--- src/rtl/fifo_sync_ex.sv ---
// fifo_sync_ex: single-clock FIFO with almost-full/empty thresholds, error pulses, flush and high-water mark.
// Define FIFO_SYNC_FWFT_EN for first-word-fall-through read; default build uses a registered read port.
module fifo_sync_ex #(
    parameter int DATA_WIDTH = 8,
    parameter int ADDR_WIDTH = 4,
    parameter int AF_LEVEL   = (2 ** ADDR_WIDTH) - 2,
    parameter int AE_LEVEL   = 2
) (
    input  logic                  clk,
    input  logic                  rst,
    input  logic                  clr,
    input  logic                  wr_ena,
    input  logic [DATA_WIDTH-1:0] wr_dat,
    output logic                  wr_full,
    output logic                  almost_full,
    output logic                  wr_overflow,
    input  logic                  rd_ena,
    output logic [DATA_WIDTH-1:0] rd_dat,
    output logic                  rd_empty,
    output logic                  almost_empty,
    output logic                  rd_underflow,
    output logic [ADDR_WIDTH:0]   dat_cnt,
    output logic [ADDR_WIDTH:0]   hwm
);
    localparam int DEPTH = 2 ** ADDR_WIDTH;
    localparam int CNT_W = ADDR_WIDTH + 1;

    generate
        if (AF_LEVEL < 1 || AF_LEVEL > DEPTH || AE_LEVEL < 0 || AE_LEVEL > DEPTH - 1) begin : g_bad_level
            $error("fifo_sync_ex: AF_LEVEL or AE_LEVEL out of legal range");
        end
    endgenerate

    logic [DATA_WIDTH-1:0] mem_r [DEPTH];
    logic [ADDR_WIDTH-1:0] wr_ptr_r;
    logic [ADDR_WIDTH-1:0] rd_ptr_r;
    logic                  push_acc_s;
    logic                  pop_acc_s;
    logic [CNT_W-1:0]      cnt_next_s;

    // Acceptance depends only on registered flags, so a pop never frees room for a same-cycle push.
    assign push_acc_s = wr_ena && !wr_full && !clr;
    assign pop_acc_s  = rd_ena && !rd_empty && !clr;

    // Next stored-word count; flush wins over any transfer.
    always_comb begin
        cnt_next_s = dat_cnt;
        if (clr) begin
            cnt_next_s = '0;
        end else if (push_acc_s && !pop_acc_s) begin
            cnt_next_s = dat_cnt + CNT_W'(1);
        end else if (!push_acc_s && pop_acc_s) begin
            cnt_next_s = dat_cnt - CNT_W'(1);
        end else begin
            cnt_next_s = dat_cnt;
        end
    end

    // Storage write port; contents need no reset.
    always_ff @(posedge clk) begin
        if (push_acc_s) begin
            mem_r[wr_ptr_r] <= wr_dat;
        end
    end

    // Pointers wrap naturally at DEPTH.
    always_ff @(posedge clk or posedge rst) begin
        if (rst) begin
            wr_ptr_r <= '0;
            rd_ptr_r <= '0;
        end else if (clr) begin
            wr_ptr_r <= '0;
            rd_ptr_r <= '0;
        end else begin
            if (push_acc_s) begin
                wr_ptr_r <= wr_ptr_r + ADDR_WIDTH'(1);
            end
            if (pop_acc_s) begin
                rd_ptr_r <= rd_ptr_r + ADDR_WIDTH'(1);
            end
        end
    end

    // Count, level flags and high-water mark all register off the next count.
    always_ff @(posedge clk or posedge rst) begin
        if (rst) begin
            dat_cnt      <= '0;
            hwm          <= '0;
            wr_full      <= 1'b0;
            almost_full  <= 1'b0;
            rd_empty     <= 1'b1;
            almost_empty <= 1'b1;
        end else begin
            dat_cnt      <= cnt_next_s;
            wr_full      <= (cnt_next_s == CNT_W'(DEPTH));
            almost_full  <= (cnt_next_s >= CNT_W'(AF_LEVEL));
            rd_empty     <= (cnt_next_s == CNT_W'(0));
            almost_empty <= (cnt_next_s <= CNT_W'(AE_LEVEL));
            if (clr) begin
                hwm <= '0;
            end else if (cnt_next_s > hwm) begin
                hwm <= cnt_next_s;
            end
        end
    end

    // One-cycle error pulses for refused requests; a flush suppresses them.
    always_ff @(posedge clk or posedge rst) begin
        if (rst) begin
            wr_overflow  <= 1'b0;
            rd_underflow <= 1'b0;
        end else begin
            wr_overflow  <= !clr && wr_ena && wr_full;
            rd_underflow <= !clr && rd_ena && rd_empty;
        end
    end

`ifdef FIFO_SYNC_FWFT_EN
    assign rd_dat = mem_r[rd_ptr_r];
`else
    // Registered read: rd_dat holds the last popped word.
    always_ff @(posedge clk or posedge rst) begin
        if (rst) begin
            rd_dat <= '0;
        end else if (pop_acc_s) begin
            rd_dat <= mem_r[rd_ptr_r];
        end
    end
`endif

endmodule

--- config.mk ---
export PLATFORM = asap7
export DESIGN_NAME = fifo_sync_ex
export DESIGN_NICKNAME = d
export VERILOG_FILES = /design/src/rtl/fifo_sync_ex.sv
export SDC_FILE = /design/constraint.sdc
export NUM_CORES = 1
export LEC_CHECK = 0
export BUFFER_PORTS_ARGS = -buffer_cell BUFx3_ASAP7_75t_R
export CAP_MARGIN = 20
export CORE_UTILIZATION = 38
export CORNER = WC
export CTS_CLUSTER_DIAMETER = 8
export CTS_CLUSTER_SIZE = 28
export DETAILED_ROUTE_END_ITERATION = 8
export HOLD_SLACK_MARGIN = 10.0
export MAX_ROUTING_LAYER = M5
export SLEW_MARGIN = 20
export SYNTH_ARGS = -nofsm -noshare
export SYNTH_HDL_FRONTEND = slang
export SYNTH_SLANG_ARGS = --single-unit
export TNS_END_PERCENT = 30
--- constraint.sdc ---
# times in ps, capacitances in fF
create_clock -name clk -period 652 [get_ports clk]
set_input_delay 65.2 -clock clk [delete_from_list [all_inputs] [get_ports clk]]
set_output_delay 65.2 -clock clk [all_outputs]
set_load 2 [all_outputs]
==> reports/results.ini, run 1 <==
[status]
status = complete, no violations

[global_route]
grt_overflow = 0
grt_pass1_vias = 6932
grt_pass1_wl_um = 3650
grt_usage_pct = 9.74
grt_start_max_net_pins = 55

[synth]
syn_area_um2 = 118
synth_common_cells = DFFHQNx1 (128), NAND2x1 (111), INVx1 (101)
synth_top_area_share_pct = 31.7
syn_area_per_cell_um2 = 0.126
ys_seq_area_share_pct = 42.0
yosys.area.top_type = DFFHQNx1
synthArstFlopShare_pct = 20.0
synthDistinctLibCells = 37
synth_area_leaders = DFFHQNx1 (32%), DFFASRHQNx1 (10%), NAND2x1 (8.2%), OA211x2 (7.0%), AO21x1 (7.0%)
syn_inst = 932
ys_ff_latch = 160
ys.flop_type = DFFHQNx1
synth.most_common_cell = DFFHQNx1
yosys_warnings = 1

[routing]
route.vias.total = 7862
post_drt_wl_per_cell_um = 2.11
drtAntennaViolNets = 0
dr.pass1.iters = 4
routed_wl_um = 2330
drt_drc_violations_left = 0
vias_per_cell = 7.10
drtIter0Drc = 238

[cts]
insertion_delay_ps = 127
cts_tree = built
clk_pin_slew_ps = 28
clk_path_buf_depth = 2
cts_buffers = 17
cts-root-buf = BUFx4
htreeDepth = 4
cts.sinks = 160

[die]
die-area_um2 = 385
start_util_pct = 38.9
core_um2 = 303
rows = 64
dieHeight_um = 19.6
io_pins = 37
die_w_um = 19.6

[sta]
max_freq_mhz = 1740
setup_slack_ps = 78.8
whs_ps = 12.8
tightestPinTransition_ps = 240
fin_tns_setup_ps = 0
min_period_over_period_pct = 87.9
maxSlewHeadroom_pct = 24.8
hold_violations = 0
rsz0062_at_grt = false
maxSlewViolCount = 0
setup_viol = 0
finalClockSkew_ps = 9.02
min_period_ps = 573

[critical_path]
endpoint_kind = flop
crit_required_ps = 746
slowest_delay_ps = 113
start_kind = flop
worstPathArrival_ps = 667
crit_fanout = 10
path_cells = INVx3 -> OR3x1 -> AND5x2 -> OR4x1 -> AO32x1 -> AOI221x1 -> AO211x2
crit_path_top_delay_cell = DFFASRHQNx1
crit_type = reg2reg

[power]
leakage_nw = 1500
finalPower_mw = 0.764
peakVddDrop_v = 0.00197
cellPowerDensity_nw_per_um2 = 5920

[placed_design]
gp_congestion = 0.605
portBuffers = 36
dp_hpwl_um = 1550
place_ws_ps = 69.8

[flow_run]
cap_violations = 0

[layout]
n_antenna_cell = 0
drive_gt1_share_pct = 26.2
final_nets = 980
syn2layout_area_growth_pct = 9.53

[worst_hold_path]
worstHoldPathType = in2async

-- kinds of logic (layout without fill, tap and decap cells) --
logic type	count (synthesis)	after routing	synth area share, %
buffers and inverters	183	200	9.03
AOI/OAI and AO/OA	240	240	21.5
xor gates and xnor gates	7	7	0.953
other	1	32	0.0371
DFF	160	160	42.0
and+or+nand+nor	341	341	26.6
-- stage by stage --
stage | instances | utilization (%) | cell area, um^2
2_1_floorplan | 963 | - | 119
3_3_place_gp | 1061 | 40.0 | 121
3_5_place_dp | 1061 | 40.0 | 121
4_1_cts | 1108 | 42.6 | 129
5_1_grt | 1108 | 42.6 | 129
6_report | 1108 | 42.6 | 129
-- cell usage in the layout (no fill, tap or decap), types with 7 or more instances in the layout --
master       Yosys  routed
AND2x2          12      12
AND3x1          32      32
AND4x1          17      17
AO21x1          94      94
BUFx10           0      16
BUFx2           72      25
BUFx3            4      37
DFFASRHQNx1     32      32
DFFHQNx1       128     128
INVx1          101     100
NAND2x1        111     111
NOR2x1          84      84
OA211x2         71      71
OA21x2          55      55
OR3x1           55      55
OR4x1           10      10
TIEHIx1          1      32
XNOR2x2          7       7
-- layer usage --
layer | vias to the layer above | track usage [%] | wire length, um
M2 | 4381 | 18.6 | 1050
M1 | 3162 | - | -
M5 | 0 | 1.49 | 36
M6 | 0 | - | 0
M4 | 37 | 1.83 | 138
M3 | 282 | 14.5 | 1110
M7 | - | - | 0
-- worst max-delay path, delay by kind of cell (launching register included) --
kind                   cells  cell delay [ps]
buffers and inverters      1               22
AOI/OAI and AO/OA          3              156
DFF                        1              113
and+or+nand+nor            3              248
-- flip-flops by register name (all words and copies together), names as in the netlist --
register,count
rd_underflow,1
almost_empty,1
almost_full,1
dat_cnt,5
hwm,5
rd_empty,1
rd_ptr_r,4
rd_dat,8
wr_overflow,1
mem_r,128
wr_ptr_r,4
wr_full,1
-- power breakdown --
part           internal, mW  switching, mW  leakage (nW)
clock network         0.110          0.105           109
logic                 0.120          0.113           906
registers             0.284         0.0318           485
total                 0.513          0.249          1500
-- layout make-up --
type	instances	area (um^2)
flip-flops and latches	160	49.5
clock buffers	18	3.81
multi-input cells	588	57.7
tie cells	32	1.40
fillers	1501	174
well taps	128	3.73
clock inverters	14	3.00
repair buffers	64	5.35
inverters	104	4.62
-- timing repair --
item	CTS	global route
hold buffers	15	0
setup buffers	0	0
endpoints found under the hold margin	157	0
resized for setup	0	0
-- path summary, 6_finish.rpt --
| kind | slack [ps] | depth (start not counted) | from | end |
|---|---|---|---|---|
| max in group asynchronous | 525 | 3 | rst | almost_empty |
| worst max-delay path | 79 | 7 | wr_full | hwm[2] |
| worst max register to register | 79 | 7 | wr_full | hwm[2] |
| worst min-delay path | 13 | 3 | rst | rd_dat[6] |
| min in group clk | 20 | 4 | wr_ena | wr_overflow |
| worst min register to register | 97 | 2 | mem_r[15][1] | mem_r[15][1] |
No activity file was read; power rests on OpenSTA's default activity.
==> run 2, diff against run 1 <==
clock period = 715 ps   (was 652 ps; I/O delays follow)
==> run 2 against run 1 <==
Against the previous run:
- sequential share of layout area increased by 0.28 points
- register-to-register slack improved by 42 ps
- hold slack improved by 8.5 ps
- final area decreased by 0.73%
- critical path depth decreased by 1
- combinational power decreased by 9.0%
- sequential cell count unchanged
- routed wire length decreased by 0.39%
- non-clock buffer count decreased by 5
- largest power group unchanged
- highest routed layer unchanged
==> reports/results.ini, run 2 (synthesis results as in run 1) <==
[layout]
top_regs = mem_r (128), rd_dat (8)  ; unchanged
top_register = mem_r  ; unchanged
drive_gt1_share_pct = 25.8  ; was 26.2%
syn2layout_area_growth_pct = 8.72  ; was 9.53%
n_antenna_cell = 0  ; unchanged
final_nets = 975  ; was 980
largest_reg_flops = 128  ; unchanged
fin_util_pct = 42.2  ; was 42.6%
layout_common_cells = DFFHQNx1 (128), NAND2x1 (111), INVx1 (100)  ; unchanged
layout_commonest_cell = DFFHQNx1  ; unchanged

[cts]
clk_path_buf_depth = 2  ; unchanged
cts-root-buf = BUFx4  ; unchanged
clk_pin_slew_ps = 26  ; was 28 ps
cts_buffers = 17  ; unchanged
cts_tree = built  ; unchanged
ctsResizeCount = 0  ; unchanged
cts.sinks = 160  ; unchanged
htreeDepth = 4  ; unchanged
insertion_delay_ps = 128  ; was 127 ps

[power]
sw_frac_of_total_pct = 31.2  ; was 32.6%
cellPowerDensity_nw_per_um2 = 5500  ; was 5920 nW/um^2
internal_power_mw = 0.483  ; was 0.513 mW
finalPower_mw = 0.704  ; was 0.764 mW
clkPwrFrac_pct = 28.8  ; was 28.1%
p_comb_share_pct = 30.3  ; was 30.6%
pwr-share-seq_pct = 40.8  ; was 41.3%
netSwitchingPower_mw = 0.220  ; was 0.249 mW
peakVddDrop_v = 0.00177  ; was 0.00197 V
leakage_nw = 1500  ; about the same

[critical_path]
path_buf_inv = 1  ; unchanged
reg2reg_to = mem_r[8][5]  ; was hwm[2]
cp.depth = 6  ; was 7
worstPathArrival_ps = 711  ; was 667 ps
cp_common_cell = AND3x1
crit_type = reg2reg  ; unchanged
critPathCapture = mem_r[8][5]  ; was hwm[2]
cp-startpoint = wr_full  ; unchanged
r2r_slack_ps = 121  ; was 79 ps
crit_path_top_delay_cell = AND3x1  ; was DFFASRHQNx1
rr_worst_depth = 6  ; was 7
r2r_start = wr_full  ; unchanged
start_kind = flop  ; unchanged
path_cells = AND3x1 -> BUFx2 -> AND3x1 -> AND3x1 -> NOR2x1 -> AO21x1  ; was INVx3 -> OR3x1 -> AND5x2 -> OR4x1 -> AO32x1 -> AOI221x1 -> AO211x2
endpoint_kind = flop  ; unchanged
crit_required_ps = 832  ; was 746 ps
slowest_delay_ps = 131  ; was 113 ps
cpLargestDelayFamily = simple AND/OR/NAND/NOR gates  ; unchanged
crit_fanout = 16  ; was 10

[worst_hold_path]
worstHoldPathType = in2async  ; unchanged

[die]
die_w_um = 19.6  ; unchanged
die-area_um2 = 385  ; unchanged
start_util_pct = 38.9  ; unchanged
rows = 64  ; unchanged
core_um2 = 303  ; unchanged
dieHeight_um = 19.6  ; unchanged
io_pins = 37  ; unchanged

[routing]
drtAntennaViolNets = 0  ; unchanged
routed_wl_um = 2320  ; was 2330 um
route.vias.total = 7944  ; was 7862
dr.pass1.iters = 4  ; unchanged
drt_drc_violations_left = 0  ; unchanged
vias_per_cell = 7.20  ; was 7.10
drtIter0Drc = 225  ; was 238
post_drt_wl_per_cell_um = 2.11  ; about the same

[status]
status = complete, no violations  ; unchanged

[sta]
min_period_over_period_pct = 83.1  ; was 87.9%
hold_violations = 0  ; unchanged
max_freq_mhz = 1680  ; was 1740 MHz
maxSlewHeadroom_pct = 29.1  ; was 24.8%
tightestPinTransition_ps = 227  ; was 240 ps
setup_viol = 0  ; unchanged
maxSlewViolCount = 0  ; unchanged
setup_slack_ps = 121  ; was 78.8 ps
fin_tns_setup_ps = 0  ; unchanged
finalClockSkew_ps = 10.2  ; was 9.02 ps
min_period_ps = 594  ; was 573 ps
rsz0062_at_grt = false  ; unchanged

[global_route]
grt_pass1_vias = 6912  ; was 6932
grt_pass1_wl_um = 3590  ; was 3650 um
grt_overflow = 0  ; unchanged
grt_start_max_net_pins = 72  ; was 55
grt_usage_pct = 9.61  ; was 9.74%

[placed_design]
place_ws_ps = 113  ; was 69.8 ps
portBuffers = 36  ; unchanged
dp_hpwl_um = 1540  ; was 1550 um
gp_congestion = 0.612  ; was 0.605

[flow_run]
cap_violations = 0  ; unchanged

==> run 2: worst min-delay path by stage <==
stage	to	start	depth (start not counted)
after floorplan	wr_overflow	wr_ena	1
after global placement	mem_r[15][0]	mem_r[15][0]	2
after detailed placement	mem_r[15][0]	mem_r[15][0]	2
after CTS	dat_cnt[4]	clr	3
after global routing	dat_cnt[4]	clr	3
final	rd_dat[6]	rst	3
==> run 2: cell type report <==
type	count	area (um^2)
Multi-Input combinational cell	588	57.7
Inverter	104	4.62
Tie cell	32	1.40
Clock inverter	10	1.47
Tap cell	128	3.73
Timing Repair Buffer	59	5.06
Clock buffer	22	4.68
Sequential cell	160	49.5
Fill cell	1532	175
==> run 2: worst register-to-register path, stage delays in order (launching register included) <==
cell         delay [ps]
DFFASRHQNx1         114
AND3x1              119
BUFx2                80
AND3x1               56
AND3x1              131
NOR2x1               46
AO21x1               40
==> run 2: metrics by stage <==
| step | area [um^2] | cells | hold WS, ps |
|---|---|---|---|
| 6_report | 128 | 1103 | 21.2 |
| 5_1_grt | 128 | 1103 | 17.5 |
| 4_1_cts | 128 | 1103 | 16.3 |
| 3_5_place_dp | 121 | 1058 | 96.9 |
| 3_3_place_gp | 121 | 1056 | 97.3 |
| 2_1_floorplan | 119 | 963 | 74.2 |
==> run 2: routing by layer <==
layer / wire length, um / track usage [%]
M2: 1030 / 18.2
M6: 0 / -
M5: 42 / 1.64
M7: 0 / -
M4: 144 / 1.67
M3: 1110 / 14.5
==> run 2: timing repair <==
| item | CTS | global route |
|---|---|---|
| setup buffers | 0 | 0 |
| endpoints found under the hold margin | 143 | 0 |
| hold buffers | 13 | 0 |
==> run 2: power by group through the flow <==
stage | Clock (mW) | Sequential [mW] | Combinational [mW]
4_1_cts | 0.205 | 0.288 | 0.214
2_1_floorplan | 0 | 0.287 | 0.187
6_report | 0.203 | 0.288 | 0.213
3_5_place_dp | 0 | 0.294 | 0.213
5_1_grt | 0.212 | 0.290 | 0.225
3_3_place_gp | 0 | 0.294 | 0.212
==> run 3, diff against run 2 <==
clock period = 500 ps   (was 715 ps; I/O delays follow)
==> run 3 against run 2 <==
Against the previous run:
- hold slack better by 1.5 ps
- fmax is 19% higher
- combinational power is 56% higher
- sequential cell count stayed put
- routed wire length is 5.9% higher
- core utilization is 1.9 points higher
- largest cell class unchanged
- sequential power is 41% higher
- sequential share of layout area is 1.6 points lower
- non-clock buffer count is 60 higher
==> reports/results.ini, run 3 (synthesis results as in run 1) <==
[layout]
top_regs = mem_r (128), rd_dat (8)  ; unchanged
top_register = mem_r  ; unchanged
fin_util_pct = 44.1  ; was 42.2%
n_antenna_cell = 0  ; unchanged
syn2layout_area_growth_pct = 13.5  ; was 8.72%
layout_commonest_cell = DFFHQNx1  ; unchanged
drive_gt1_share_pct = 30.4  ; was 25.8%
n_fill_cell = 1520  ; was 1532
largest_reg_flops = 128  ; unchanged
final_area_um2 = 134  ; was 128 um^2
final_nets = 1035  ; was 975
layout_common_cells = DFFHQNx1 (128), NAND2x1 (110), INVx1 (100)  ; was DFFHQNx1 (128), NAND2x1 (111), INVx1 (100)

[die]
io_pins = 37  ; unchanged
die-area_um2 = 385  ; unchanged
die_w_um = 19.6  ; unchanged
core_um2 = 303  ; unchanged
dieHeight_um = 19.6  ; unchanged
start_util_pct = 38.9  ; unchanged
rows = 64  ; unchanged

[placed_design]
placed_cell_area_um2 = 124  ; was 121 um^2
dp_hpwl_um = 1600  ; was 1540 um
portBuffers = 36  ; unchanged
gp_congestion = 0.581  ; was 0.612

[critical_path]
endpoint_kind = flop  ; unchanged
start_kind = flop  ; unchanged
r2r_slack_ps = 0.8  ; was 121 ps
crit_fanout = 6  ; was 16
crit_path_top_delay_cell = DFFASRHQNx1  ; was AND3x1
r2r_start = wr_full  ; unchanged
worstPathArrival_ps = 593  ; was 711 ps
slowest_delay_ps = 106  ; was 131 ps
crit_required_ps = 594  ; was 832 ps
crit_type = reg2reg  ; unchanged
cp-startpoint = wr_full  ; unchanged
path_cells = INVx3 -> OR3x2 -> AND3x1 -> OR5x1 -> NAND3x1 -> AO211x2 -> AO211x2  ; was AND3x1 -> BUFx2 -> AND3x1 -> AND3x1 -> NOR2x1 -> AO21x1
rr_worst_depth = 7  ; was 6
cp_common_cell = AO211x2  ; was AND3x1
reg2reg_to = hwm[0]  ; was mem_r[8][5]

[sta]
tightestPinTransition_ps = 223  ; was 227 ps
whs_ps = 22.8  ; was 21.2 ps
finalClockSkew_ps = 9.10  ; was 10.2 ps
hold_violations = 0  ; unchanged
setup_viol = 0  ; unchanged
rsz0062_at_grt = true  ; was false
min_period_ps = 499  ; was 594 ps
maxSlewViolCount = 0  ; unchanged
max_freq_mhz = 2000  ; was 1680 MHz
fin_tns_setup_ps = 0  ; unchanged
min_period_over_period_pct = 99.8  ; was 83.1%
maxSlewHeadroom_pct = 30.4  ; was 29.1%

[global_route]
grt_start_max_net_pins = 37  ; was 72
grt_pass1_wl_um = 3790  ; was 3590 um
grt_usage_pct = 10.2  ; was 9.61%
grt_pass1_vias = 7130  ; was 6912
grt_overflow = 0  ; unchanged

[routing]
dr.pass1.iters = 4  ; unchanged
drt_drc_violations_left = 0  ; unchanged
route.vias.total = 8211  ; was 7944
drtIter0Drc = 178  ; was 225
routed_wl_um = 2460  ; was 2320 um
post_drt_wl_per_cell_um = 2.12  ; was 2.11 um
vias_per_cell = 7.06  ; was 7.20
drtAntennaViolNets = 0  ; unchanged

[worst_hold_path]
worstHoldPathType = in2reg  ; was in2async
hold_start = wr_dat[6]
holdPathStages = 4
min_to = mem_r[9][6]

[cts]
clk_pin_slew_ps = 26  ; about the same
cts_buffers = 17  ; unchanged
cts.sinks = 160  ; unchanged
htreeDepth = 4  ; unchanged
insertion_delay_ps = 128  ; about the same
cts-root-buf = BUFx4  ; unchanged
clk_path_buf_depth = 2  ; unchanged
cts_tree = built  ; unchanged

[status]
status = complete, no violations  ; unchanged

[power]
cellPowerDensity_nw_per_um2 = 7710  ; was 5500 nW/um^2
leakage_nw = 1610  ; was 1500 nW
finalPower_mw = 1.03  ; was 0.704 mW
peakVddDrop_v = 0.00251  ; was 0.00177 V

[flow_run]
cap_violations = 0  ; unchanged

## run 3: cell count changes in the layout (fill, tap and decap cells not counted), sizes merged
cell | previous run | this run
INV | 112 | 110
BUF | 81 | 140
CKINVDC | 2 | 5
## run 3: worst max-delay path: cells and delay by family (launching register included)
family / cells / cell delay (ps)
compound gates: 2 / 99
simple gates: 4 / 243
buf+inv: 1 / 17
flops: 1 / 106
## run 3: power breakdown
group | switching [mW] | internal, mW | total [mW]
logic | 0.161 | 0.170 | 0.332
clock network | 0.131 | 0.163 | 0.295
registers | 0.0347 | 0.370 | 0.405
total | 0.327 | 0.703 | 1.03
## run 3: repair_timing
item                       4_1_cts  5_1_grt
gates resized for setup          1        4
pin swaps                        0        6
hold buffers                    32        0
setup endpoints to repair       25       25
hold endpoints to repair       168        0
setup buffers                    0        4
cloned                           0        0
## run 3: through the flow
stage | std cells | worst slack (ps)
after floorplan | 963 | -16.0
after global placement | 1095 | -2.19
after detailed placement | 1095 | -6.56
after CTS | 1159 | -5.47
after global routing | 1163 | -6.06
final | 1163 | 0.768
## run 3: area by class of cell
class / count / area, um^2 / area share [%]
tie: 32 / 1.40 / 1.05
tap: 128 / 3.73 / 2.79
clock buffer: 21 / 4.52 / 3.38
multi-input combinational: 588 / 57.8 / 43.2
sequential: 160 / 49.5 / 37.0
clock inverter: 11 / 2.35 / 1.75
inverter: 104 / 4.62 / 3.46
timing repair buffer: 119 / 9.90 / 7.40
## run 3: metal layers
metal	share of wire, %	global-route usage, %	vias up	wire (um)
M7	0	-	-	0
M6	0	-	0	0
M5	1.4	1.58	0	34
M4	7.1	1.73	31	175
M3	45	14.1	363	1100
M2	47	21.0	4545	1150
M1	-	-	3272	-
## run 3: how the worst max path moves through the flow
| stage | to | slack (ps) | depth (start not counted) |
|---|---|---|---|
| 2_1_floorplan | hwm[2] | -16 | 9 |
| 3_3_place_gp | mem_r[6][1] | -2 | 7 |
| 3_5_place_dp | mem_r[6][1] | -7 | 7 |
| 4_1_cts | hwm[0] | -5 | 8 |
| 5_1_grt | hwm[0] | -6 | 7 |
| 6_report | hwm[0] | 0.8 | 7 |
